The PDK used here is IHP SG13G2 with a modified .lib file: the timing, capacitance and power values were changed, while the .lef, .gds and wire RC files are unchanged. All results below are for the modified .lib, and differ from what the original PDK gives.

--- src/rtl/decim4x_cic.sv ---
// decim4x_cic: second-order CIC decimator, R=4, M=1, unity DC gain.
// Brings 192 kHz composite-rate samples back to the 48 kHz audio rate.
module decim4x_cic #(
  parameter int NBITS = 18,
  parameter int GUARD = 4
) (
  input  logic             clock,
  input  logic             reset,
  input  logic             clkenin,
  input  logic             clkenout,
  input  logic [NBITS-1:0] xkin,
  output logic [NBITS-1:0] ykout,
  output logic             ready,
  output logic             align_err
);

  localparam int W = NBITS + GUARD;

  localparam logic [W:0] HALF =
    (W+1)'(1) << (GUARD-1);

  localparam logic [NBITS-1:0] MAXV =
    {1'b0, {(NBITS-1){1'b1}}};

  localparam logic [NBITS-1:0] MINV =
    {1'b1, {(NBITS-1){1'b0}}};

  localparam logic [2:0] CNT_MAX = 3'd7;
  localparam logic [2:0] CNT_OK  = 3'd4;
  localparam logic [1:0] WU_DONE = 2'd2;

  logic [W-1:0]     i1_q, i1_d;
  logic [W-1:0]     i2_q, i2_d;
  logic [W-1:0]     d1_q, d1_d;
  logic [W-1:0]     d2_q, d2_d;
  logic [1:0]       wu_q, wu_d;
  logic [2:0]       cnt_q, cnt_d;
  logic [NBITS-1:0] y_q, y_d;
  logic             rdy_q, rdy_d;
  logic             err_q, err_d;

  logic [W-1:0]     xs;
  logic [W-1:0]     c1;
  logic [W-1:0]     c2;
  logic [W:0]       rnd;
  logic [W:0]       rsh;
  logic [W-NBITS+1:0] top;
  logic [NBITS-1:0] r;

  // Comb section, rounding and output saturation guard
  always_comb begin
    xs  = {{GUARD{xkin[NBITS-1]}}, xkin};
    c1  = i2_q - d1_q;
    c2  = c1 - d2_q;
    rnd = {c2[W-1], c2} + HALF;
    rsh = $signed(rnd) >>> GUARD;
    top = rsh[W:NBITS-1];
    if (&top || ~|top) begin
      r = rsh[NBITS-1:0];
    end else if (rsh[W]) begin
      r = MINV;
    end else begin
      r = MAXV;
    end
  end

  // Integrator cascade, advanced once per input sample
  always_comb begin
    i1_d = i1_q;
    i2_d = i2_q;
    if (clkenin) begin
      i1_d = i1_q + xs;
      i2_d = i2_q + i1_q;
    end
  end

  // Comb delays sampled at each decimation point
  always_comb begin
    d1_d = d1_q;
    d2_d = d2_q;
    if (clkenout) begin
      d1_d = i2_q;
      d2_d = c1;
    end
  end

  // Ratio monitor: input pulses seen since the last decimation point
  always_comb begin
    cnt_d = cnt_q;
    err_d = err_q;
    if (clkenout) begin
      cnt_d = {2'b00, clkenin};
      if (wu_q != 2'd0 && cnt_q != CNT_OK) begin
        err_d = 1'b1;
      end
    end else if (clkenin && cnt_q != CNT_MAX) begin
      cnt_d = cnt_q + 3'd1;
    end
  end

  // Warm-up gating and output register update
  always_comb begin
    wu_d  = wu_q;
    y_d   = y_q;
    rdy_d = 1'b0;
    if (clkenout) begin
      if (wu_q == WU_DONE) begin
        y_d   = r;
        rdy_d = 1'b1;
      end else begin
        wu_d = wu_q + 2'd1;
      end
    end
  end

  // Datapath state registers
  always_ff @(posedge clock) begin
    if (reset) begin
      i1_q <= '0;
      i2_q <= '0;
      d1_q <= '0;
      d2_q <= '0;
    end else begin
      i1_q <= i1_d;
      i2_q <= i2_d;
      d1_q <= d1_d;
      d2_q <= d2_d;
    end
  end

  // Control and output registers
  always_ff @(posedge clock) begin
    if (reset) begin
      wu_q  <= '0;
      cnt_q <= '0;
      y_q   <= '0;
      rdy_q <= 1'b0;
      err_q <= 1'b0;
    end else begin
      wu_q  <= wu_d;
      cnt_q <= cnt_d;
      y_q   <= y_d;
      rdy_q <= rdy_d;
      err_q <= err_d;
    end
  end

  assign ykout     = y_q;
  assign ready     = rdy_q;
  assign align_err = err_q;

endmodule

--- config.mk ---
export PLATFORM = ihp-sg13g2
export DESIGN_NAME = decim4x_cic
export DESIGN_NICKNAME = d
export VERILOG_FILES = /design/src/rtl/decim4x_cic.sv
export SDC_FILE = /design/constraint.sdc
export NUM_CORES = 1
export LEC_CHECK = 0
export ABC_AREA = 0
export BUFFER_PORTS_ARGS = -buffer_cell sg13g2_buf_2
export CORE_MARGIN = 17
export CORE_UTILIZATION = 64
export DETAILED_ROUTE_END_ITERATION = 10
export LIB_FILES = /design/modified/sg13g2_stdcell_typ_1p20V_25C.lib
export PLACE_DENSITY = 0.81
export SETUP_SLACK_MARGIN = 0.15
export SLEW_MARGIN = 20
export SYNTH_ARGS = -nofsm -noshare
export SYNTH_HDL_FRONTEND = slang
export SYNTH_SLANG_ARGS = --single-unit
export TNS_END_PERCENT = 50
--- constraint.sdc ---
create_clock -name clock -period 3.4 [get_ports clock]
set_input_delay 0.17 -clock clock [delete_from_list [all_inputs] [get_ports clock]]
set_output_delay 0.17 -clock clock [all_outputs]
set_load 0.02 [all_outputs]
--- ihp-sg13g2_excerpts/config.mk ---
# Some lines of ihp-sg13g2/config.mk
# A value set with ?= is a default, which the design's own settings replace.
export DONT_USE_CELLS += \
sg13g2_lgcp_1 \
sg13g2_sighold \
sg13g2_slgcp_1 \
sg13g2_dfrbp_2
export MIN_ROUTING_LAYER    ?= Metal2
export MAX_ROUTING_LAYER    ?= Metal5
--- ihp-sg13g2_excerpts/tech.lef ---
# Some lines of ihp-sg13g2/lef/sg13g2_tech.lef
LAYER Metal2
  TYPE ROUTING ;
  DIRECTION VERTICAL ;
  PITCH 0.48 ;
  WIDTH 0.20 ;
END Metal2
LAYER Metal3
  TYPE ROUTING ;
  DIRECTION HORIZONTAL ;
  PITCH 0.42 ;
  WIDTH 0.20 ;
END Metal3
LAYER Metal4
  TYPE ROUTING ;
  DIRECTION VERTICAL ;
  PITCH 0.48 ;
  WIDTH 0.20 ;
END Metal4
LAYER Metal5
  TYPE ROUTING ;
  DIRECTION HORIZONTAL ;
  PITCH 0.42 ;
  WIDTH 0.20 ;
END Metal5
# Some lines of ihp-sg13g2/lef/sg13g2_stdcell.lef
SITE CoreSite
  CLASS CORE ;
  SIZE 0.48 BY 3.78 ;
END CoreSite
--- ihp-sg13g2_excerpts/setRC.tcl ---
# Some lines of ihp-sg13g2/setRC.tcl
# kohm/um and pF/um, for estimates until the routed wires are extracted.
set_layer_rc -layer Metal2 -resistance 2.53519E-03 -capacitance 1.69121E-04
set_layer_rc -layer Metal3 -resistance 1.54329E-03 -capacitance 1.82832E-04
set_layer_rc -layer Metal4 -resistance 6.31424E-04 -capacitance 1.66454E-04
set_layer_rc -layer Metal5 -resistance 6.84051E-04 -capacitance 8.57431E-05
set_wire_rc -signal -resistance 2.07259E-03 -capacitance 1.73072E-04
set_wire_rc -clock -resistance 2.48603E-03 -capacitance 1.44812E-04
--- ihp-sg13g2_excerpts/modified/cells.lib ---
/* Modified .lib (not the original IHP SG13G2 values) */
/* Excerpt of the modified library that the flow read. Cells: for some kinds of gate, the type with
   the most instances after synthesis of the first run. Some cells of the worst setup path after
   synthesis of the first run are included. Delay tables are given for some arcs of that path, cut
   to the rows and columns near its slews and loads. Of an arc's conditions, only those that set its
   delay on the path are kept. Further tables are examples, with their first few index points only.
   Other cells, attributes and tables are omitted. */
/* /design/modified/sg13g2_stdcell_typ_1p20V_25C.lib (modified) */
library (sg13g2_stdcell_typ_1p20V_25C) {
  delay_model : table_lookup;
  capacitive_load_unit (1,pf);
  leakage_power_unit : "1pW";
  time_unit : "1ns";
  voltage_unit : "1V";
  nom_voltage : 1.2;
  power_lut_template (POWER_7x7ds1) {
    variable_1 : input_transition_time;
    variable_2 : total_output_net_capacitance;
  }
  lu_table_template (TIMING_DELAY_7x7ds1) {
    variable_1 : input_net_transition;
    variable_2 : total_output_net_capacitance;
  }
  power_lut_template (passive_POWER_7x1ds1) {
    variable_1 : input_transition_time;
  }
  cell (sg13g2_a21oi_1) {
    area : 9.072;
    cell_leakage_power : 209.493;
    pin (Y) {
      direction : "output";
      function : "!((A1*A2)+B1)";
    }
    pin (A1) {
      direction : "input";
      capacitance : 0.00310434;
      rise_capacitance : 0.0030755;
      fall_capacitance : 0.00313318;
    }
    pin (A2) {
      direction : "input";
      capacitance : 0.00314097;
      rise_capacitance : 0.00318869;
      fall_capacitance : 0.00309325;
    }
    pin (B1) {
      direction : "input";
      capacitance : 0.00296464;
      rise_capacitance : 0.00303726;
      fall_capacitance : 0.00289202;
    }
  }
  cell (sg13g2_a221oi_1) {
    area : 14.5152;
    pin (Y) {
      direction : "output";
      function : "!((A1*A2)+(B1*B2)+C1)";
      timing () {
        related_pin : "A2";
        timing_sense : negative_unate;
        timing_type : combinational;
        when : "(A1 * B1 * !B2 * !C1)";
        cell_rise (TIMING_DELAY_7x7ds1) {
          index_1 ("0.0186, 0.0966, 0.174");
          index_2 ("0.001, 0.0234");
          values ( \
            "0.0913382, 0.245075", \
            "0.114644, 0.269348", \
            "0.130476, 0.287381" \
          );
        }
      }
    }
    pin (A1) {
      direction : "input";
      capacitance : 0.00305555;
      rise_capacitance : 0.00302949;
      fall_capacitance : 0.00308161;
    }
    pin (A2) {
      direction : "input";
      capacitance : 0.00309254;
      rise_capacitance : 0.00314228;
      fall_capacitance : 0.00304282;
    }
    pin (B1) {
      direction : "input";
      capacitance : 0.00301227;
      rise_capacitance : 0.0030037;
      fall_capacitance : 0.00302084;
    }
    pin (B2) {
      direction : "input";
      capacitance : 0.00311121;
      rise_capacitance : 0.00317781;
      fall_capacitance : 0.00304462;
    }
    pin (C1) {
      direction : "input";
      capacitance : 0.00294158;
      rise_capacitance : 0.00302137;
      fall_capacitance : 0.00286178;
    }
  }
  cell (sg13g2_and2_1) {
    area : 9.072;
    cell_leakage_power : 232.561;
    pin (X) {
      direction : "output";
      function : "(A*B)";
    }
    pin (A) {
      direction : "input";
      capacitance : 0.00335618;
      rise_capacitance : 0.00335857;
      fall_capacitance : 0.00335378;
    }
    pin (B) {
      direction : "input";
      capacitance : 0.00334768;
      rise_capacitance : 0.00341814;
      fall_capacitance : 0.00327722;
    }
  }
  cell (sg13g2_and2_2) {
    area : 10.8864;
    pin (X) {
      direction : "output";
      function : "(A*B)";
      timing () {
        related_pin : "B";
        timing_sense : positive_unate;
        timing_type : combinational;
        cell_rise (TIMING_DELAY_7x7ds1) {
          index_1 ("0.0186, 0.0966, 0.174");
          index_2 ("0.001, 0.0468, 0.078");
          values ( \
            "0.0552843, 0.1051, 0.133277", \
            "0.076791, 0.127058, 0.15527", \
            "0.0925491, 0.143939, 0.172184" \
          );
        }
      }
    }
    pin (A) {
      direction : "input";
      capacitance : 0.003351;
      rise_capacitance : 0.00335628;
      fall_capacitance : 0.00334571;
    }
    pin (B) {
      direction : "input";
      capacitance : 0.00337025;
      rise_capacitance : 0.00344706;
      fall_capacitance : 0.00329344;
    }
  }
  cell (sg13g2_buf_1) {
    area : 7.2576;
    cell_leakage_power : 161.063;
    pin (X) {
      direction : "output";
      function : "A";
      timing () {
        related_pin : "A";
        timing_sense : positive_unate;
        timing_type : combinational;
        cell_rise (TIMING_DELAY_7x7ds1) {
          index_1 ("0.0186, 0.0966");
          index_2 ("0.001, 0.0234, 0.039");
          values ( \
            "0.0462218, 0.107243, 0.147769", \
            "0.0771661, 0.138782, 0.179374" \
          );
        }
      }
    }
    pin (A) {
      direction : "input";
      capacitance : 0.00230866;
      rise_capacitance : 0.00233858;
      fall_capacitance : 0.00227873;
    }
  }
  cell (sg13g2_dfrbpq_1) {
    area : 48.9888;
    cell_leakage_power : 755.564;
    pin (Q) {
      direction : "output";
      function : "IQ";
      timing () {
        related_pin : "CLK";
        timing_sense : non_unate;
        timing_type : rising_edge;
        cell_rise (TIMING_DELAY_7x7ds1) {
          index_1 ("0.0186, 0.0966");
          index_2 ("0.001, 0.0234");
          values ( \
            "0.153186, 0.217125", \
            "0.190005, 0.254508" \
          );
        }
      }
    }
    pin (CLK) {
      direction : "input";
      capacitance : 0.00285277;
      rise_capacitance : 0.00305843;
      fall_capacitance : 0.00261283;
      internal_power () {
        rise_power (passive_POWER_7x1ds1) {
          index_1 ("0.0186, 0.0966");
          values ( \
            "0.0107154, 0.0103407" \
          );
        }
      }
    }
    pin (D) {
      direction : "input";
      capacitance : 0.00146221;
      rise_capacitance : 0.00145182;
      fall_capacitance : 0.00147261;
    }
    pin (RESET_B) {
      direction : "input";
      capacitance : 0.00523926;
      rise_capacitance : 0.00524949;
      fall_capacitance : 0.00523073;
    }
    ff (IQ,IQN) {
      clear : "RESET_B'";
      clocked_on : "CLK";
      next_state : "D";
    }
  }
  cell (sg13g2_inv_1) {
    area : 5.4432;
    cell_leakage_power : 149.948;
    pin (Y) {
      direction : "output";
      function : "!(A)";
      timing () {
        related_pin : "A";
        timing_sense : negative_unate;
        timing_type : combinational;
        cell_rise (TIMING_DELAY_7x7ds1) {
          index_1 ("0.0186, 0.0966");
          index_2 ("0.001, 0.0234, 0.039");
          values ( \
            "0.0141896, 0.0585789, 0.0884145", \
            "0.027485, 0.0878915, 0.118916" \
          );
        }
      }
    }
    pin (A) {
      direction : "input";
      capacitance : 0.00355564;
      rise_capacitance : 0.00361981;
      fall_capacitance : 0.00349148;
    }
  }
  cell (sg13g2_mux2_1) {
    area : 18.144;
    cell_leakage_power : 371.972;
    pin (X) {
      direction : "output";
      function : "(!S*A0)+(S*A1)";
      timing () {
        related_pin : "A0";
        timing_sense : positive_unate;
        timing_type : combinational;
        cell_rise (TIMING_DELAY_7x7ds1) {
          index_1 ("0.0186, 0.0966, 0.174");
          index_2 ("0.001, 0.0234");
          values ( \
            "0.0738744, 0.139909", \
            "0.107082, 0.173428", \
            "0.12968, 0.196861" \
          );
        }
      }
    }
    pin (A0) {
      direction : "input";
      capacitance : 0.00316983;
      rise_capacitance : 0.00321823;
      fall_capacitance : 0.00312141;
    }
    pin (A1) {
      direction : "input";
      capacitance : 0.00328846;
      rise_capacitance : 0.00333667;
      fall_capacitance : 0.00324024;
    }
    pin (S) {
      direction : "input";
      capacitance : 0.00575735;
      rise_capacitance : 0.00581011;
      fall_capacitance : 0.00570459;
    }
  }
  cell (sg13g2_nand2_1) {
    area : 7.2576;
    cell_leakage_power : 161.679;
    pin (Y) {
      direction : "output";
      function : "!(A*B)";
    }
    pin (A) {
      direction : "input";
      capacitance : 0.00314566;
      rise_capacitance : 0.00319113;
      fall_capacitance : 0.0031002;
    }
    pin (B) {
      direction : "input";
      capacitance : 0.00324615;
      rise_capacitance : 0.00337467;
      fall_capacitance : 0.00311762;
    }
  }
  cell (sg13g2_nand4_1) {
    area : 10.8864;
    pin (Y) {
      direction : "output";
      function : "!(A*B*C*D)";
      timing () {
        related_pin : "D";
        timing_sense : negative_unate;
        timing_type : combinational;
        cell_fall (TIMING_DELAY_7x7ds1) {
          index_1 ("0.0186, 0.0966");
          index_2 ("0.001, 0.0234");
          values ( \
            "0.0779789, 0.245237", \
            "0.102266, 0.272586" \
          );
        }
      }
    }
    pin (A) {
      direction : "input";
      capacitance : 0.00312942;
      rise_capacitance : 0.00316369;
      fall_capacitance : 0.00309514;
    }
    pin (B) {
      direction : "input";
      capacitance : 0.00328127;
      rise_capacitance : 0.00338661;
      fall_capacitance : 0.00317592;
    }
    pin (C) {
      direction : "input";
      capacitance : 0.00330169;
      rise_capacitance : 0.00342088;
      fall_capacitance : 0.00318249;
    }
    pin (D) {
      direction : "input";
      capacitance : 0.00326928;
      rise_capacitance : 0.00340218;
      fall_capacitance : 0.00313639;
    }
  }
  cell (sg13g2_nor2_1) {
    area : 7.2576;
    cell_leakage_power : 199.846;
    pin (Y) {
      direction : "output";
      function : "!(A+B)";
      internal_power () {
        related_pin : "B";
        rise_power (POWER_7x7ds1) {
          index_1 ("0.0186, 0.0966, 0.174");
          index_2 ("0.001, 0.0234");
          values ( \
            "0.00236173, 0.00280347", \
            "0.00227354, 0.00253567", \
            "0.00243646, 0.00251228" \
          );
        }
      }
    }
    pin (A) {
      direction : "input";
      capacitance : 0.00322312;
      rise_capacitance : 0.00319291;
      fall_capacitance : 0.00325333;
    }
    pin (B) {
      direction : "input";
      capacitance : 0.0030942;
      rise_capacitance : 0.00317234;
      fall_capacitance : 0.00301606;
    }
  }
  cell (sg13g2_nor2b_2) {
    area : 12.7008;
    pin (Y) {
      direction : "output";
      function : "!(A+!B_N)";
      timing () {
        related_pin : "A";
        timing_sense : negative_unate;
        timing_type : combinational;
        cell_fall (TIMING_DELAY_7x7ds1) {
          index_1 ("0.0186, 0.0966, 0.174");
          index_2 ("0.001, 0.0468");
          values ( \
            "0.0198517, 0.0754498", \
            "0.0389025, 0.121188", \
            "0.0489271, 0.155583" \
          );
        }
      }
    }
    pin (A) {
      direction : "input";
      capacitance : 0.00601195;
      rise_capacitance : 0.00617766;
      fall_capacitance : 0.00584625;
    }
    pin (B_N) {
      direction : "input";
      capacitance : 0.0028413;
      rise_capacitance : 0.00288852;
      fall_capacitance : 0.00279408;
    }
  }
  cell (sg13g2_o21ai_1) {
    area : 9.072;
    cell_leakage_power : 203.89;
    pin (Y) {
      direction : "output";
      function : "!((A1+A2)*B1)";
      timing () {
        related_pin : "A1";
        timing_sense : negative_unate;
        timing_type : combinational;
        cell_rise (TIMING_DELAY_7x7ds1) {
          index_1 ("0.0186, 0.0966, 0.174");
          index_2 ("0.001, 0.0234");
          values ( \
            "0.0481259, 0.161011", \
            "0.0686508, 0.184343", \
            "0.0819965, 0.204311" \
          );
        }
      }
    }
    pin (A1) {
      direction : "input";
      capacitance : 0.00350641;
      rise_capacitance : 0.00360275;
      fall_capacitance : 0.00341008;
    }
    pin (A2) {
      direction : "input";
      capacitance : 0.00347422;
      rise_capacitance : 0.00366864;
      fall_capacitance : 0.00327981;
    }
    pin (B1) {
      direction : "input";
      capacitance : 0.00333802;
      rise_capacitance : 0.0034316;
      fall_capacitance : 0.00324443;
    }
  }
  cell (sg13g2_or2_1) {
    area : 9.072;
    cell_leakage_power : 284.94;
    pin (X) {
      direction : "output";
      function : "(A+B)";
    }
    pin (A) {
      direction : "input";
      capacitance : 0.00239469;
      rise_capacitance : 0.00238552;
      fall_capacitance : 0.00240384;
    }
    pin (B) {
      direction : "input";
      capacitance : 0.00222821;
      rise_capacitance : 0.00227849;
      fall_capacitance : 0.00217791;
    }
  }
  cell (sg13g2_or4_2) {
    area : 16.3296;
    pin (X) {
      direction : "output";
      function : "(A+B+C+D)";
      timing () {
        related_pin : "A";
        timing_sense : positive_unate;
        timing_type : combinational;
        cell_rise (TIMING_DELAY_7x7ds1) {
          index_1 ("0.0186, 0.0966, 0.174, 0.3294");
          index_2 ("0.001, 0.0468");
          values ( \
            "0.0544004, 0.107336", \
            "0.0861693, 0.13928", \
            "0.109296, 0.163667", \
            "0.143784, 0.201323" \
          );
        }
      }
    }
    pin (A) {
      direction : "input";
      capacitance : 0.00249088;
      rise_capacitance : 0.00250124;
      fall_capacitance : 0.00248051;
    }
    pin (B) {
      direction : "input";
      capacitance : 0.00242028;
      rise_capacitance : 0.00245142;
      fall_capacitance : 0.00238913;
    }
    pin (C) {
      direction : "input";
      capacitance : 0.0023896;
      rise_capacitance : 0.00243685;
      fall_capacitance : 0.00234234;
    }
    pin (D) {
      direction : "input";
      capacitance : 0.00230672;
      rise_capacitance : 0.00240869;
      fall_capacitance : 0.00220475;
    }
  }
  cell (sg13g2_tiehi) {
    area : 7.2576;
    cell_leakage_power : 76.0666;
    pin (L_HI) {
      direction : "output";
      function : "1";
    }
  }
  cell (sg13g2_xnor2_1) {
    area : 14.5152;
    cell_leakage_power : 401.22;
    pin (Y) {
      direction : "output";
      function : "!(A^B)";
      timing () {
        related_pin : "A";
        timing_sense : non_unate;
        timing_type : combinational;
        cell_rise (TIMING_DELAY_7x7ds1) {
          index_1 ("0.0186, 0.0966");
          index_2 ("0.001, 0.0234");
          values ( \
            "0.0565719, 0.193872", \
            "0.0852153, 0.227326" \
          );
        }
      }
      internal_power () {
        related_pin : "B";
        rise_power (POWER_7x7ds1) {
          index_1 ("0.0186, 0.0966");
          index_2 ("0.001, 0.0234, 0.039");
          values ( \
            "0.0111365, 0.0110902, 0.0108376", \
            "0.0106645, 0.0108852, 0.0108315" \
          );
        }
      }
    }
    pin (A) {
      direction : "input";
      capacitance : 0.00624019;
      rise_capacitance : 0.00627703;
      fall_capacitance : 0.00620335;
    }
    pin (B) {
      direction : "input";
      capacitance : 0.00564802;
      rise_capacitance : 0.00567167;
      fall_capacitance : 0.00562438;
    }
  }
}
# results with the modified .lib
The excerpt's cells in the synthesized netlist of the first run
- cells by type (cell type ; number ; total area (µm²)):
    nor2_1 ; 158 ; 1146.7
    nand2_1 ; 157 ; 1139.4
    dfrbpq_1 ; 113 ; 5535.7
    a21oi_1 ; 100 ; 907.2
    buf_1 ; 92 ; 667.7
    xnor2_1 ; 84 ; 1219.3
    o21ai_1 ; 76 ; 689.5
    inv_1 ; 75 ; 408.2
    a221oi_1 ; 49 ; 711.2
    and2_1 ; 32 ; 290.3
    or2_1 ; 19 ; 172.4
    nand4_1 ; 16 ; 174.2
    mux2_1 ; 10 ; 181.4
    nor2b_2 ; 3 ; 38.1
    or4_2 ; 2 ; 32.7
    and2_2 ; 1 ; 10.9
    tiehi ; 1 ; 7.3
    other types (23) ; 332 ; 3817.0
    all cells ; 1320 ; 17149.2

Worst setup path after synthesis of the first run, arc by arc
No wires, ideal clock.
- kind: register to register
- clock arrival at the launching flip-flop: 0.0000 ns
- arcs (cell type ; pins ; edge in and out ; input transition (ns) ; fanout ; load (pF) ; cell delay (ns)):
    dfrbpq_1 ; CLK to Q ; rise to rise ; 0.0000 ; 1 ; 0.0177 ; 0.1919
    buf_16 ; A to X ; rise to rise ; 0.0796 ; 7 ; 0.0282 ; 0.0845
    nor2b_2 ; A to Y ; rise to fall ; 0.0222 ; 5 ; 0.0184 ; 0.0423
    a221oi_1 ; B2 to Y ; fall to rise ; 0.0459 ; 1 ; 0.0039 ; 0.1106
    buf_4 ; A to X ; rise to rise ; 0.0922 ; 5 ; 0.0215 ; 0.1183
    nor3_2 ; C to Y ; rise to fall ; 0.0384 ; 1 ; 0.0030 ; 0.0297
    a221oi_1 ; A2 to Y ; fall to rise ; 0.0358 ; 4 ; 0.0107 ; 0.1630
    or4_2 ; A to X ; rise to rise ; 0.1547 ; 3 ; 0.0102 ; 0.1144
    nand4_1 ; C to Y ; rise to fall ; 0.0289 ; 3 ; 0.0088 ; 0.1364
    a21o_1 ; A1 to X ; fall to fall ; 0.1268 ; 1 ; 0.0026 ; 0.1036
    buf_2 ; A to X ; fall to fall ; 0.0209 ; 4 ; 0.0152 ; 0.0756
    a221oi_1 ; B1 to Y ; fall to rise ; 0.0338 ; 1 ; 0.0060 ; 0.1124
    nor3_2 ; A to Y ; rise to fall ; 0.1119 ; 4 ; 0.0155 ; 0.0831
    a221oi_1 ; C1 to Y ; fall to rise ; 0.0557 ; 3 ; 0.0100 ; 0.1094
    nor2_1 ; A to Y ; rise to fall ; 0.1487 ; 1 ; 0.0062 ; 0.0806
    xnor2_1 ; A to Y ; fall to rise ; 0.0536 ; 6 ; 0.0230 ; 0.2064
    xnor2_1 ; B to Y ; rise to fall ; 0.2268 ; 6 ; 0.0186 ; 0.2016
    nor2_1 ; B to Y ; fall to rise ; 0.1436 ; 2 ; 0.0068 ; 0.1054
    nand4_1 ; D to Y ; rise to fall ; 0.0932 ; 1 ; 0.0031 ; 0.1173
    nand3_1 ; C to Y ; fall to rise ; 0.0856 ; 1 ; 0.0023 ; 0.0583
    buf_1 ; A to X ; rise to rise ; 0.0402 ; 6 ; 0.0195 ; 0.1053
    and2_2 ; B to X ; rise to rise ; 0.0822 ; 2 ; 0.0117 ; 0.0846
    a21oi_2 ; A1 to Y ; rise to fall ; 0.0296 ; 7 ; 0.0267 ; 0.0739
    buf_8 ; A to X ; fall to fall ; 0.0736 ; 10 ; 0.0302 ; 0.0927
    a221oi_1 ; B1 to Y ; fall to rise ; 0.0266 ; 1 ; 0.0014 ; 0.0787
- data arrival time: 2.6799 ns
- data required time: 3.2709 ns
- setup slack: 0.5910 ns

# results with the modified .lib
==> run summary, run 1 <==
Post-Route WL: 30,920 um
Max Clk Rate: 323.1 MHz
CORE AREA: 0.02591 mm2
Mapped Cells: 1,320
total track usage: 0.1061
Placed Cells incl. Taps: 1,429
synthesized area: 0.01715 mm2
Layout Skew: 0.009151 ns
vias in the first global route: 8,766
fin crit share: 0.9103
Yosys cell types: 40
maximum resistive drop on vdd: 10.45 mV
Util after Layout: 0.7679
Avg Cell Area, Syn: 12.99 um2
CP Max Fanout: 8
GPL Wtd Cong: 0.4977
1st-iter DRT viols: 665
total number of vias: 9,127
RSZ-0062 raised after global routing: true
Detail Route Metal3 WL: 12,590 um
internal power: 4.282 mW
Vias/cell: 5.973
critical path type: reg -> reg
Worst-Margin Slew: 0.5051 ns
grt ovf: 0
Die Span Y: 197.7 um
drt first pass iters: 5
max-slew violations: 0
final setup vio count: 0
max cap viols: 0
Seq pwr share: 0.329
initial antenna violation count: 0
Metal4 WL: 1375 um
port bufs: 41
fin cells: 1,528
pwr dens: 314.5 mW/mm2
Total Neg Setup Slack: 0 ns
Rows: 42
Final nets: 1,537
HP Class: in -> reg
Worst setup EP type: register
leak pwr: 752.8 nW
Skew-Pair Late Insertion Delay: 0.34 ns
CTS Buf Count: 49
DIE WIDTH: 197.7 um
post-route minimum period: 3.095 ns
post-placement setup slack: 0.1101 ns
clk root buf: buf_8
final hold vios: 0
Sink Count: 113
CTS Hold Bufs: 0
Inserted Diodes: 0
# Taps: 0
Synth warnings: 1
slew margin rel.: 0.7986
Total Die Area: 0.03908 mm2
Longest Clk Path Bufs: 3
Seq/Total Area, Yosys: 0.3228
post-route ant nets: 0
WP data arrival: 3.30 ns
Residual DRC: 0
commonest non-fill, non-tap cell in the layout: nor2_1
largest net degree at the start of global routing: 17
Clock Power Share: 0.290
global-route wire length before repair: 51,160 um
CP Data Required Time: 3.61 ns
Setup crit start kind: register
layout cell share with drive strength beyond 1: 0.09751
max-fanout violation count: 1
CTS tree: built
worst setup margin: 0.3050 ns
Initial Util: 0.6619
clk slew on worst S/H paths: 0.02 ns
CTS H-tree lvls: 5
P&R area growth vs syn: 16.02%
failing checks: max-fanout violations
Synth Register Bits: 113
commonest non-fill, non-tap cells in the layout: nor2_1, nand2_1, tiehi, dfrbpq_1, a21oi_1
Psw: 1.973 mW
WL Metal2: 16,960 um
Logic pwr share: 0.380
net switching fraction of the power: 0.3154
num ports: 42
run status: finished, violations left
routed len/inst: 20.23 um
DP HPWL: 22,870 um
[logic make-up (layout without fill, tap and decap cells)]
logic type / count (synthesis) / in the layout / synth area share
simple gates: 620 / 620 / 0.3187
compound gates: 264 / 264 / 0.1621
buf+inv: 183 / 279 / 0.07628
xor+xnor: 129 / 129 / 0.1092
flops: 113 / 113 / 0.3228
mux: 10 / 10 / 0.01058
other cells: 1 / 113 / 0.0004232
[worst paths after layout]
path                  start  slack (ns)  cells after the start   endpoint
setup / recovery    d1_q[0]        0.30                     24  ykout[15]
hold / removal     clkenout        0.07                      3   d2_q[21]
setup reg to reg    d1_q[0]        0.30                     24  ykout[15]
hold reg to reg   ykout[17]        0.26                      2  ykout[17]
[metal layers]
| layer | up-vias | part of all wire | GRT usage |
|---|---|---|---|
| Metal5 | - | 0 | 0 |
| Metal4 | 0 | 0.044 | 0.002036 |
| Metal3 | 259 | 0.41 | 0.1590 |
| Metal2 | 4006 | 0.55 | 0.2767 |
| Metal1 | 4862 | - | - |
[power by group through the flow]
| stage | combinational, mW | clock [mW] | sequential (mW) |
|---|---|---|---|
| 3_3_place_gp | 2.18 | 0 | 2.06 |
| 4_1_cts | 2.26 | 1.83 | 2.06 |
| 5_1_grt | 2.60 | 1.91 | 2.08 |
| 2_1_floorplan | 2.01 | 0 | 1.98 |
| 6_report | 2.38 | 1.82 | 2.06 |
| 3_5_place_dp | 2.23 | 0 | 2.07 |
[cell type report]
| cell class | count | area, um2 |
|---|---|---|
| fillers | 1202 | 6013 |
| flip-flops and latches | 113 | 5539 |
| tie cells | 113 | 820.1 |
| repair buffers | 140 | 1134 |
| clock buffers | 64 | 1640 |
| multi-input cells | 1023 | 10350 |
| inverters | 75 | 408.2 |
[synth_stat cells]
cell type  instances  area [um2]
inv_1             75       408.2
nor2_1           158        1147
xnor2_1           84        1219
or3_1             16       203.2
or4_1              6       87.09
and2_1            32       290.3
buf_8              2       47.17
nor4_1            18       196.0
and4_2             2       32.66
buf_2              9       81.65
and4_1             9       130.6
nand2_1          157        1139
buf_4              4       58.06
o21ai_1           76       689.5
a21oi_2            1       14.52
mux2_1            10       181.4
nand4_1           16       174.2
nor3_1            51       462.7
and2_2             1       10.89
and3_1             9       114.3
nand3_1           45       408.2
a21oi_1          100       907.2
a221oi_1          49       711.2
nand2b_1          29       263.1
nor4_2             2       43.55
nor3_2             6       97.98
nand2b_2           1       14.52
nor2b_2            3       38.10
buf_16             1       45.36
tiehi              1       7.258
or2_1             19       172.4
nor2_2             2       21.77
dfrbpq_1         113        5536
nand3b_1          16       203.2
a22oi_1           14       151.9
xor2_1            45       653.2
buf_1             92       667.7
nor2b_1           20       181.4
or4_2              2       32.66
a21o_1            24       304.8
[metrics by stage]
step	area, um2	hold WS (ns)	total power, mW
floorplan	17960	0.2620	3.986
global placement	17900	0.2584	4.242
detailed placement	17900	0.2635	4.304
CTS	19560	0.04639	6.146
global route	19900	0.05026	6.590
finish	19900	0.06803	6.257
[repair_timing]
item / CTS / global route
pin swaps: 2 / 22
endpoints found under the setup margin: 15 / 23
resized for setup: 0 / 18
setup buffers: 2 / 33
[critical path, stage by stage (launching register included)]
cell and delay, ns:
dfrbpq_1 0.20, nor2b_2 0.16, a221oi_1 0.07, buf_2 0.10, nor3_2 0.07, a221oi_1 0.06, buf_2 0.10, or3_2 0.18
a221oi_1 0.17, or3_1 0.09, nand4_1 0.11, buf_2 0.11, a21oi_1 0.05, nand3_1 0.14, nand3_1 0.11, buf_1 0.09
nand3_1 0.16, xnor2_1 0.17, a221oi_1 0.09, o21ai_1 0.16, buf_2 0.15, or4_1 0.07, nand4_1 0.13, nor4_2 0.14
a221oi_1 0.07
[flip-flops by register name, summed over array words and instances (netlist names)]
signal and cells:
d2_q 22, d1_q 22, ready 1, wu_q 2
cnt_q 3, i2_q 22, i1_q 22, align_err 1
ykout 18
(Power assumes the default switching activity.)
==> inputs of run 2 (changes only) <==
- PLACE_DENSITY: 0.81 -> 0.84
- clock period: 3.4 -> 3 ns (I/O delays scaled with it)
# results with the modified .lib
==> run 2 against run 1 <==
Against the previous run: the flow still finishes with violations (max-fanout violations); clock-buffer cell count is the same; core utilization is 2.3 points higher; clock power up 13%; register-to-register slack lost 0.28 ns; power grew 16%; non-clock buffer count is 58 higher; highest routed layer is now Metal5.
==> run summary, run 2 (synthesis results as in run 1) <==
DP HPWL: 22,900 um (was 22,870 um)
internal power: 4.936 mW (was 4.282 mW)
Placed Cells incl. Taps: 1,476 (was 1,429)
Psw: 2.347 mW (was 1.973 mW)
routed len/inst: 21.07 um (was 20.23 um)
Detail Route Metal3 WL: 13,210 um (was 12,590 um)
Max Clk Rate: 336.6 MHz (was 323.1 MHz)
post-route cell area: 0.02050 mm2 (was 0.01990 mm2)
Worst-Margin Slew: 0.3039 ns (was 0.5051 ns)
CTS Buf Count: 49 (unchanged)
1st-iter DRT viols: 626 (was 665)
RSZ-0062 raised after global routing: true (unchanged)
post-route ant nets: 0 (unchanged)
Total Neg Setup Slack: 0 ns (unchanged)
Seq pwr share: 0.321 (was 0.329)
Die Span Y: 197.7 um (unchanged)
final hold vios: 0 (unchanged)
clk slew on worst S/H paths: 0.02 ns (about the same)
largest net degree at the start of global routing: 17 (unchanged)
commonest non-fill, non-tap cell in the layout: nor2_1 (unchanged)
CTS tree: built (unchanged)
Logic pwr share: 0.396 (was 0.380)
CP max stage delay: 0.26 ns (was 0.20 ns)
drt first pass iters: 4 (was 5)
Worst setup EP type: register (unchanged)
Vias/cell: 6.107 (was 5.973)
HP Class: in -> reg (unchanged)
crit-path most repeated cell: nand3_1 (was a221oi_1)
CTS H-tree lvls: 5 (unchanged)
commonest non-fill, non-tap cells in the layout: nor2_1, nand2_1, buf_1, tiehi, dfrbpq_1 (was nor2_1, nand2_1, tiehi, dfrbpq_1, a21oi_1)
maximum resistive drop on vdd: 7.391 mV (was 10.45 mV)
CP Data Required Time: 3.21 ns (was 3.61 ns)
worst-path cell with the longest stage delay: dfrbpq_1 (unchanged)
post-route minimum period: 2.971 ns (was 3.095 ns)
vias in the first global route: 9,175 (was 8,766)
Layout Skew: 0.01315 ns (was 0.009151 ns)
Sink Count: 113 (unchanged)
Rows: 42 (unchanged)
Setup crit start kind: register (unchanged)
crit-path cells: inv_1, nor2_1, nor3_2, nor3_2, or4_2, nand3_1, a221oi_1, xnor2_1, nor2_2, nor3_1, nand3_1, and4_2, buf_2, nor4_2, or4_1, nand3_1, and3_1, or4_1, a21oi_2, buf_8, a221oi_1 (was nor2b_2, a221oi_1, buf_2, nor3_2, a221oi_1, buf_2, or3_2, a221oi_1, or3_1, nand4_1, buf_2, a21oi_1, nand3_1, nand3_1, buf_1, nand3_1, xnor2_1, a221oi_1, o21ai_1, buf_2, or4_1, nand4_1, nor4_2, a221oi_1)
leak pwr: 724.7 nW (was 752.8 nW)
Residual DRC: 0 (unchanged)
global-route wire length before repair: 53,730 um (was 51,160 um)
max-slew violations: 0 (unchanged)
Area after DPL: 0.01826 mm2 (was 0.01790 mm2)
fin cells: 1,586 (was 1,528)
initial antenna violation count: 0 (unchanged)
Skew-Pair Late Insertion Delay: 0.35 ns (was 0.34 ns)
critical path type: reg -> reg (unchanged)
num ports: 42 (unchanged)
final setup vio count: 0 (unchanged)
pwr dens: 355.4 mW/mm2 (was 314.5 mW/mm2)
GPL Wtd Cong: 0.4894 (was 0.4977)
WP data arrival: 3.18 ns (was 3.30 ns)
Longest Clk Path Bufs: 3 (unchanged)
# Taps: 0 (unchanged)
Post-Route WL: 33,410 um (was 30,920 um)
P&R area growth vs syn: 19.52% (was 16.02%)
WL Metal2: 18,090 um (was 16,960 um)
total track usage: 0.1109 (was 0.1061)
clk root buf: buf_8 (unchanged)
max-fanout violation count: 1 (unchanged)
layout cell share with drive strength beyond 1: 0.1078 (was 0.09751)
Metal4 WL: 2109 um (was 1375 um)
Initial Util: 0.6619 (unchanged)
run status: finished, violations left (unchanged)
failing checks: max-fanout violations (unchanged)
CORE AREA: 0.02591 mm2 (unchanged)
DIE WIDTH: 197.7 um (unchanged)
fin crit share: 0.9903 (was 0.9103)
net switching fraction of the power: 0.3223 (was 0.3154)
slew margin rel.: 0.8788 (was 0.7986)
CP Max Fanout: 8 (unchanged)
max cap viols: 0 (unchanged)
Util after Layout: 0.7911 (was 0.7679)
Clock Power Share: 0.283 (was 0.290)
grt ovf: 0 (unchanged)
Final nets: 1,595 (was 1,537)
port bufs: 41 (unchanged)
Total Die Area: 0.03908 mm2 (unchanged)
total number of vias: 9,686 (was 9,127)
Inserted Diodes: 0 (unchanged)
fillcell total: 1,138 (was 1,202)
==> run 2: layout make-up <==
type / instances / area [um2] / share of cell area
clock buffers: 64 / 1640 / 0.08002
inverters: 75 / 408.2 / 0.01992
multi-input cells: 1023 / 10480 / 0.5113
flip-flops and latches: 113 / 5539 / 0.2702
tie cells: 113 / 820.1 / 0.04001
repair buffers: 198 / 1609 / 0.07852
==> run 2: worst max-delay path: cells and delay by family (launching register included) <==
kind,cells,cell delay [ns]
buffers and inverters,3,0.28
and+or+nand+nor,14,1.76
xor gates and xnor gates,1,0.20
DFF,1,0.26
AOI/OAI and AO/OA,3,0.35
==> run 2: timing repair <==
action,in CTS,in global routing
hold buffers,1,0
pin swaps,14,39
setup buffers,19,26
hold endpoints to repair,2,0
endpoints found under the setup margin,23,26
gates resized for setup,13,21
==> run 2: path summary, 6_finish.rpt <==
path | from | to | slack (ns) | cells after the start
setup reg to reg | i2_q[3] | ykout[9] | 0.03 | 21
setup / recovery | i2_q[3] | ykout[9] | 0.03 | 21
hold reg to reg | ykout[17] | ykout[17] | 0.27 | 2
hold / removal | clkenout | d2_q[21] | 0.04 | 3
==> run 2: power by group through the flow <==
stage / clock [mW] / combinational, mW / sequential (mW)
finish: 2.06 / 2.89 / 2.34
global route: 2.17 / 3.14 / 2.35
CTS: 2.07 / 2.71 / 2.33
detailed placement: 0 / 2.61 / 2.34
global placement: 0 / 2.55 / 2.33
floorplan: 0 / 2.28 / 2.24
==> run 2: layer usage <==
layer / vias to the layer above / GRT usage / part of all wire
Metal5: - / 0 / 0.000060
Metal4: 2 / 0.0004525 / 0.063
Metal3: 384 / 0.1608 / 0.40
Metal2: 4331 / 0.2979 / 0.54
Metal1: 4969 / - / -
==> run 2: through the flow <==
step,hold WS [ns],setup slack [ns],total power [mW]
global placement,0.2573,0.06469,4.880
finish,0.04125,0.02914,7.284
detailed placement,0.2642,-0.1223,4.953
CTS,0.02583,0.1389,7.110
floorplan,0.2620,0.1910,4.518
global route,0.01409,-0.2055,7.662
==> inputs of run 3 (changes only) <==
- SETUP_SLACK_MARGIN: 0.15 -> 0.2
# results with the modified .lib
==> run 3 against run 2 <==
Against the previous run: the run ends with max-fanout violations, negative setup slack unresolved; sequential power barely moved; cell count rose by 0.32%; first-iteration DRC count rose by 5.4%; wire length shrank 1.7%.
==> run summary, run 3 (synthesis results as in run 1) <==
run status: finished, violations left (unchanged)
failing checks: max-fanout violations, negative setup slack (was max-fanout violations)
worst setup margin: -0.03383 ns (was 0.02914 ns)
grt ovf: 0 (unchanged)
internal power: 4.979 mW (was 4.936 mW)
final hold vios: 0 (unchanged)
Vias/cell: 6.038 (was 6.107)
post-route cell area: 0.02049 mm2 (was 0.02050 mm2)
Area after DPL: 0.01817 mm2 (was 0.01826 mm2)
Clock Power Share: 0.280 (was 0.283)
Psw: 2.398 mW (was 2.347 mW)
total number of vias: 9,606 (was 9,686)
Residual DRC: 0 (unchanged)
CP Max Fanout: 5 (was 8)
Worst setup EP type: register (unchanged)
area of the multi-input gates: 0.01044 mm2 (was 0.01048 mm2)
Max Clk Rate: 329.6 MHz (was 336.6 MHz)
clk root buf: buf_8 (unchanged)
WP data arrival: 3.24 ns (was 3.18 ns)
FF/Latch Area: 0.005538 mm2 (was 0.005539 mm2)
P&R area growth vs syn: 19.46% (was 19.52%)
Reg-to-Reg Start: d1_q[0] (was i2_q[3])
Hold Path End: ready (was d2_q[21])
leak pwr: 733.0 nW (was 724.7 nW)
fin crit share: 1.011 (was 0.9903)
1st-iter DRT viols: 660 (was 626)
commonest non-fill, non-tap cells in the layout: nand2_1, nor2_1, buf_1, tiehi, dfrbpq_1 (was nor2_1, nand2_1, buf_1, tiehi, dfrbpq_1)
crit-path leading delay family: simple AND/OR/NAND/NOR gates (unchanged)
Initial Util: 0.6619 (unchanged)
Post-Route WL: 32,840 um (was 33,410 um)
Seq pwr share: 0.316 (was 0.321)
DIE WIDTH: 197.7 um (unchanged)
GPL Wtd Cong: 0.5068 (was 0.4894)
CTS H-tree lvls: 5 (unchanged)
Logic pwr share: 0.404 (was 0.396)
CORE AREA: 0.02591 mm2 (unchanged)
initial antenna violation count: 0 (unchanged)
layout cell share with drive strength beyond 1: 0.1075 (was 0.1078)
num ports: 42 (unchanged)
R2R Path End: ykout[15] (was ykout[9])
FF-to-FF setup slack: -0.03 ns (was 0.03 ns)
Skew-Pair Late Insertion Delay: 0.35 ns (about the same)
Worst-Margin Slew: 0.3100 ns (was 0.3039 ns)
Total Die Area: 0.03908 mm2 (unchanged)
CP Data Required Time: 3.20 ns (was 3.21 ns)
slew margin rel.: 0.8764 (was 0.8788)
max-slew violations: 0 (unchanged)
Setup crit start kind: register (unchanged)
global-route wire length before repair: 52,980 um (was 53,730 um)
DP HPWL: 23,210 um (was 22,900 um)
hold_sp: reset (was clkenout)
CP max stage delay: 0.20 ns (was 0.26 ns)
post-route ant nets: 0 (unchanged)
worst-path cell with the longest stage delay: mux2_1 (was dfrbpq_1)
maximum resistive drop on vdd: 5.676 mV (was 7.391 mV)
pwr dens: 360.1 mW/mm2 (was 355.4 mW/mm2)
critical path type: reg -> reg (unchanged)
RSZ-0062 raised after global routing: true (unchanged)
max cap viols: 0 (unchanged)
post-route minimum period: 3.034 ns (was 2.971 ns)
CTS tree: built (unchanged)
Inserted Diodes: 0 (unchanged)
clk slew on worst S/H paths: 0.03 ns (was 0.02 ns)
routed len/inst: 20.64 um (was 21.07 um)
Hold Path Cell Cnt: 2 (was 3)
R2R depth: 25 (was 21)
max-fanout violation count: 1 (unchanged)
crit-path most repeated cell: buf_2 (was nand3_1)
Layout Skew: 0.009515 ns (was 0.01315 ns)
post-placement setup slack: -0.01110 ns (was -0.1223 ns)
vias in the first global route: 9,095 (was 9,175)
fillcell total: 1,101 (was 1,138)
largest net degree at the start of global routing: 17 (unchanged)
Buf+Inv Stages, Crit Path: 6 (was 3)
port bufs: 41 (unchanged)
Rows: 42 (unchanged)
Longest Clk Path Bufs: 3 (unchanged)
CTS Buf Count: 49 (unchanged)
final setup vio count: 16 (was 0)
total track usage: 0.1102 (was 0.1109)
net switching fraction of the power: 0.3250 (was 0.3223)
Die Span Y: 197.7 um (unchanged)
Final nets: 1,600 (was 1,595)
# Taps: 0 (unchanged)
commonest non-fill, non-tap cell in the layout: nand2_1 (was nor2_1)
drt first pass iters: 5 (was 4)
HP Class: in -> reg (unchanged)
Sink Count: 113 (unchanged)
## run 3: cell types whose count changed in the layout (fill, tap and decap cells not counted), moves of 2 or more
cell	change
nor4_1	+4
nor3_2	-3
nor2_2	+4
nand2_2	+2
nand2_1	-2
buf_1	+5
nor3_1	+3
nor4_2	-4
nor2_1	-4
## run 3: area by class of cell
class                   count  area share
multi-input cells        1023      0.5097
flip-flops and latches    113      0.2703
clock buffers              64     0.08006
repair buffers            203     0.07998
tie cells                 113     0.04003
inverters                  75     0.01993
## run 3: power groups by stage
stage | Combinational, mW | Sequential [mW] | Clock [mW]
after global placement | 2.53 | 2.33 | 0
after floorplan | 2.28 | 2.24 | 0
after detailed placement | 2.59 | 2.34 | 0
after global routing | 3.22 | 2.35 | 2.17
after CTS | 2.74 | 2.33 | 2.08
final | 2.98 | 2.33 | 2.07
## run 3: worst max-delay path by stage
stage	from	end	slack, ns	cells past startpoint
4_1_cts	d1_q[1]	ykout[15]	0.15	24
3_3_place_gp	i2_q[1]	i2_q[21]	0.11	20
5_1_grt	d1_q[0]	ykout[13]	-0.22	25
2_1_floorplan	i2_q[0]	ykout[13]	0.22	24
6_report	d1_q[0]	ykout[15]	-0.03	25
3_5_place_dp	d1_q[1]	ykout[15]	-0.01	21
## run 3: what timing repair did
item	in CTS	in global routing
pin swaps	38	44
gates resized for setup	20	18
endpoints found under the setup margin	22	26
setup buffers	38	23
hold buffers	0	0
## run 3: per-layer routing
metal,global-route usage,wire (um)
Metal5,0,0
Metal4,0.005883,2298
Metal3,0.1593,13160
Metal2,0.2911,17390
## run 3: per-stage QoR
step / hold slack, ns / utilization / total power [mW] / cells / TNS [ns]
floorplan: 0.2620 / - / 4.521 / 1432 / 0
global placement: 0.2595 / 0.7014 / 4.860 / 1466 / 0
detailed placement: 0.2603 / 0.7014 / 4.931 / 1466 / -0.02468
CTS: 0.004940 / 0.7807 / 7.154 / 1568 / 0
global route: 0.01837 / 0.7907 / 7.743 / 1591 / -3.248
finish: 0.02813 / 0.7907 / 7.377 / 1591 / -0.2398
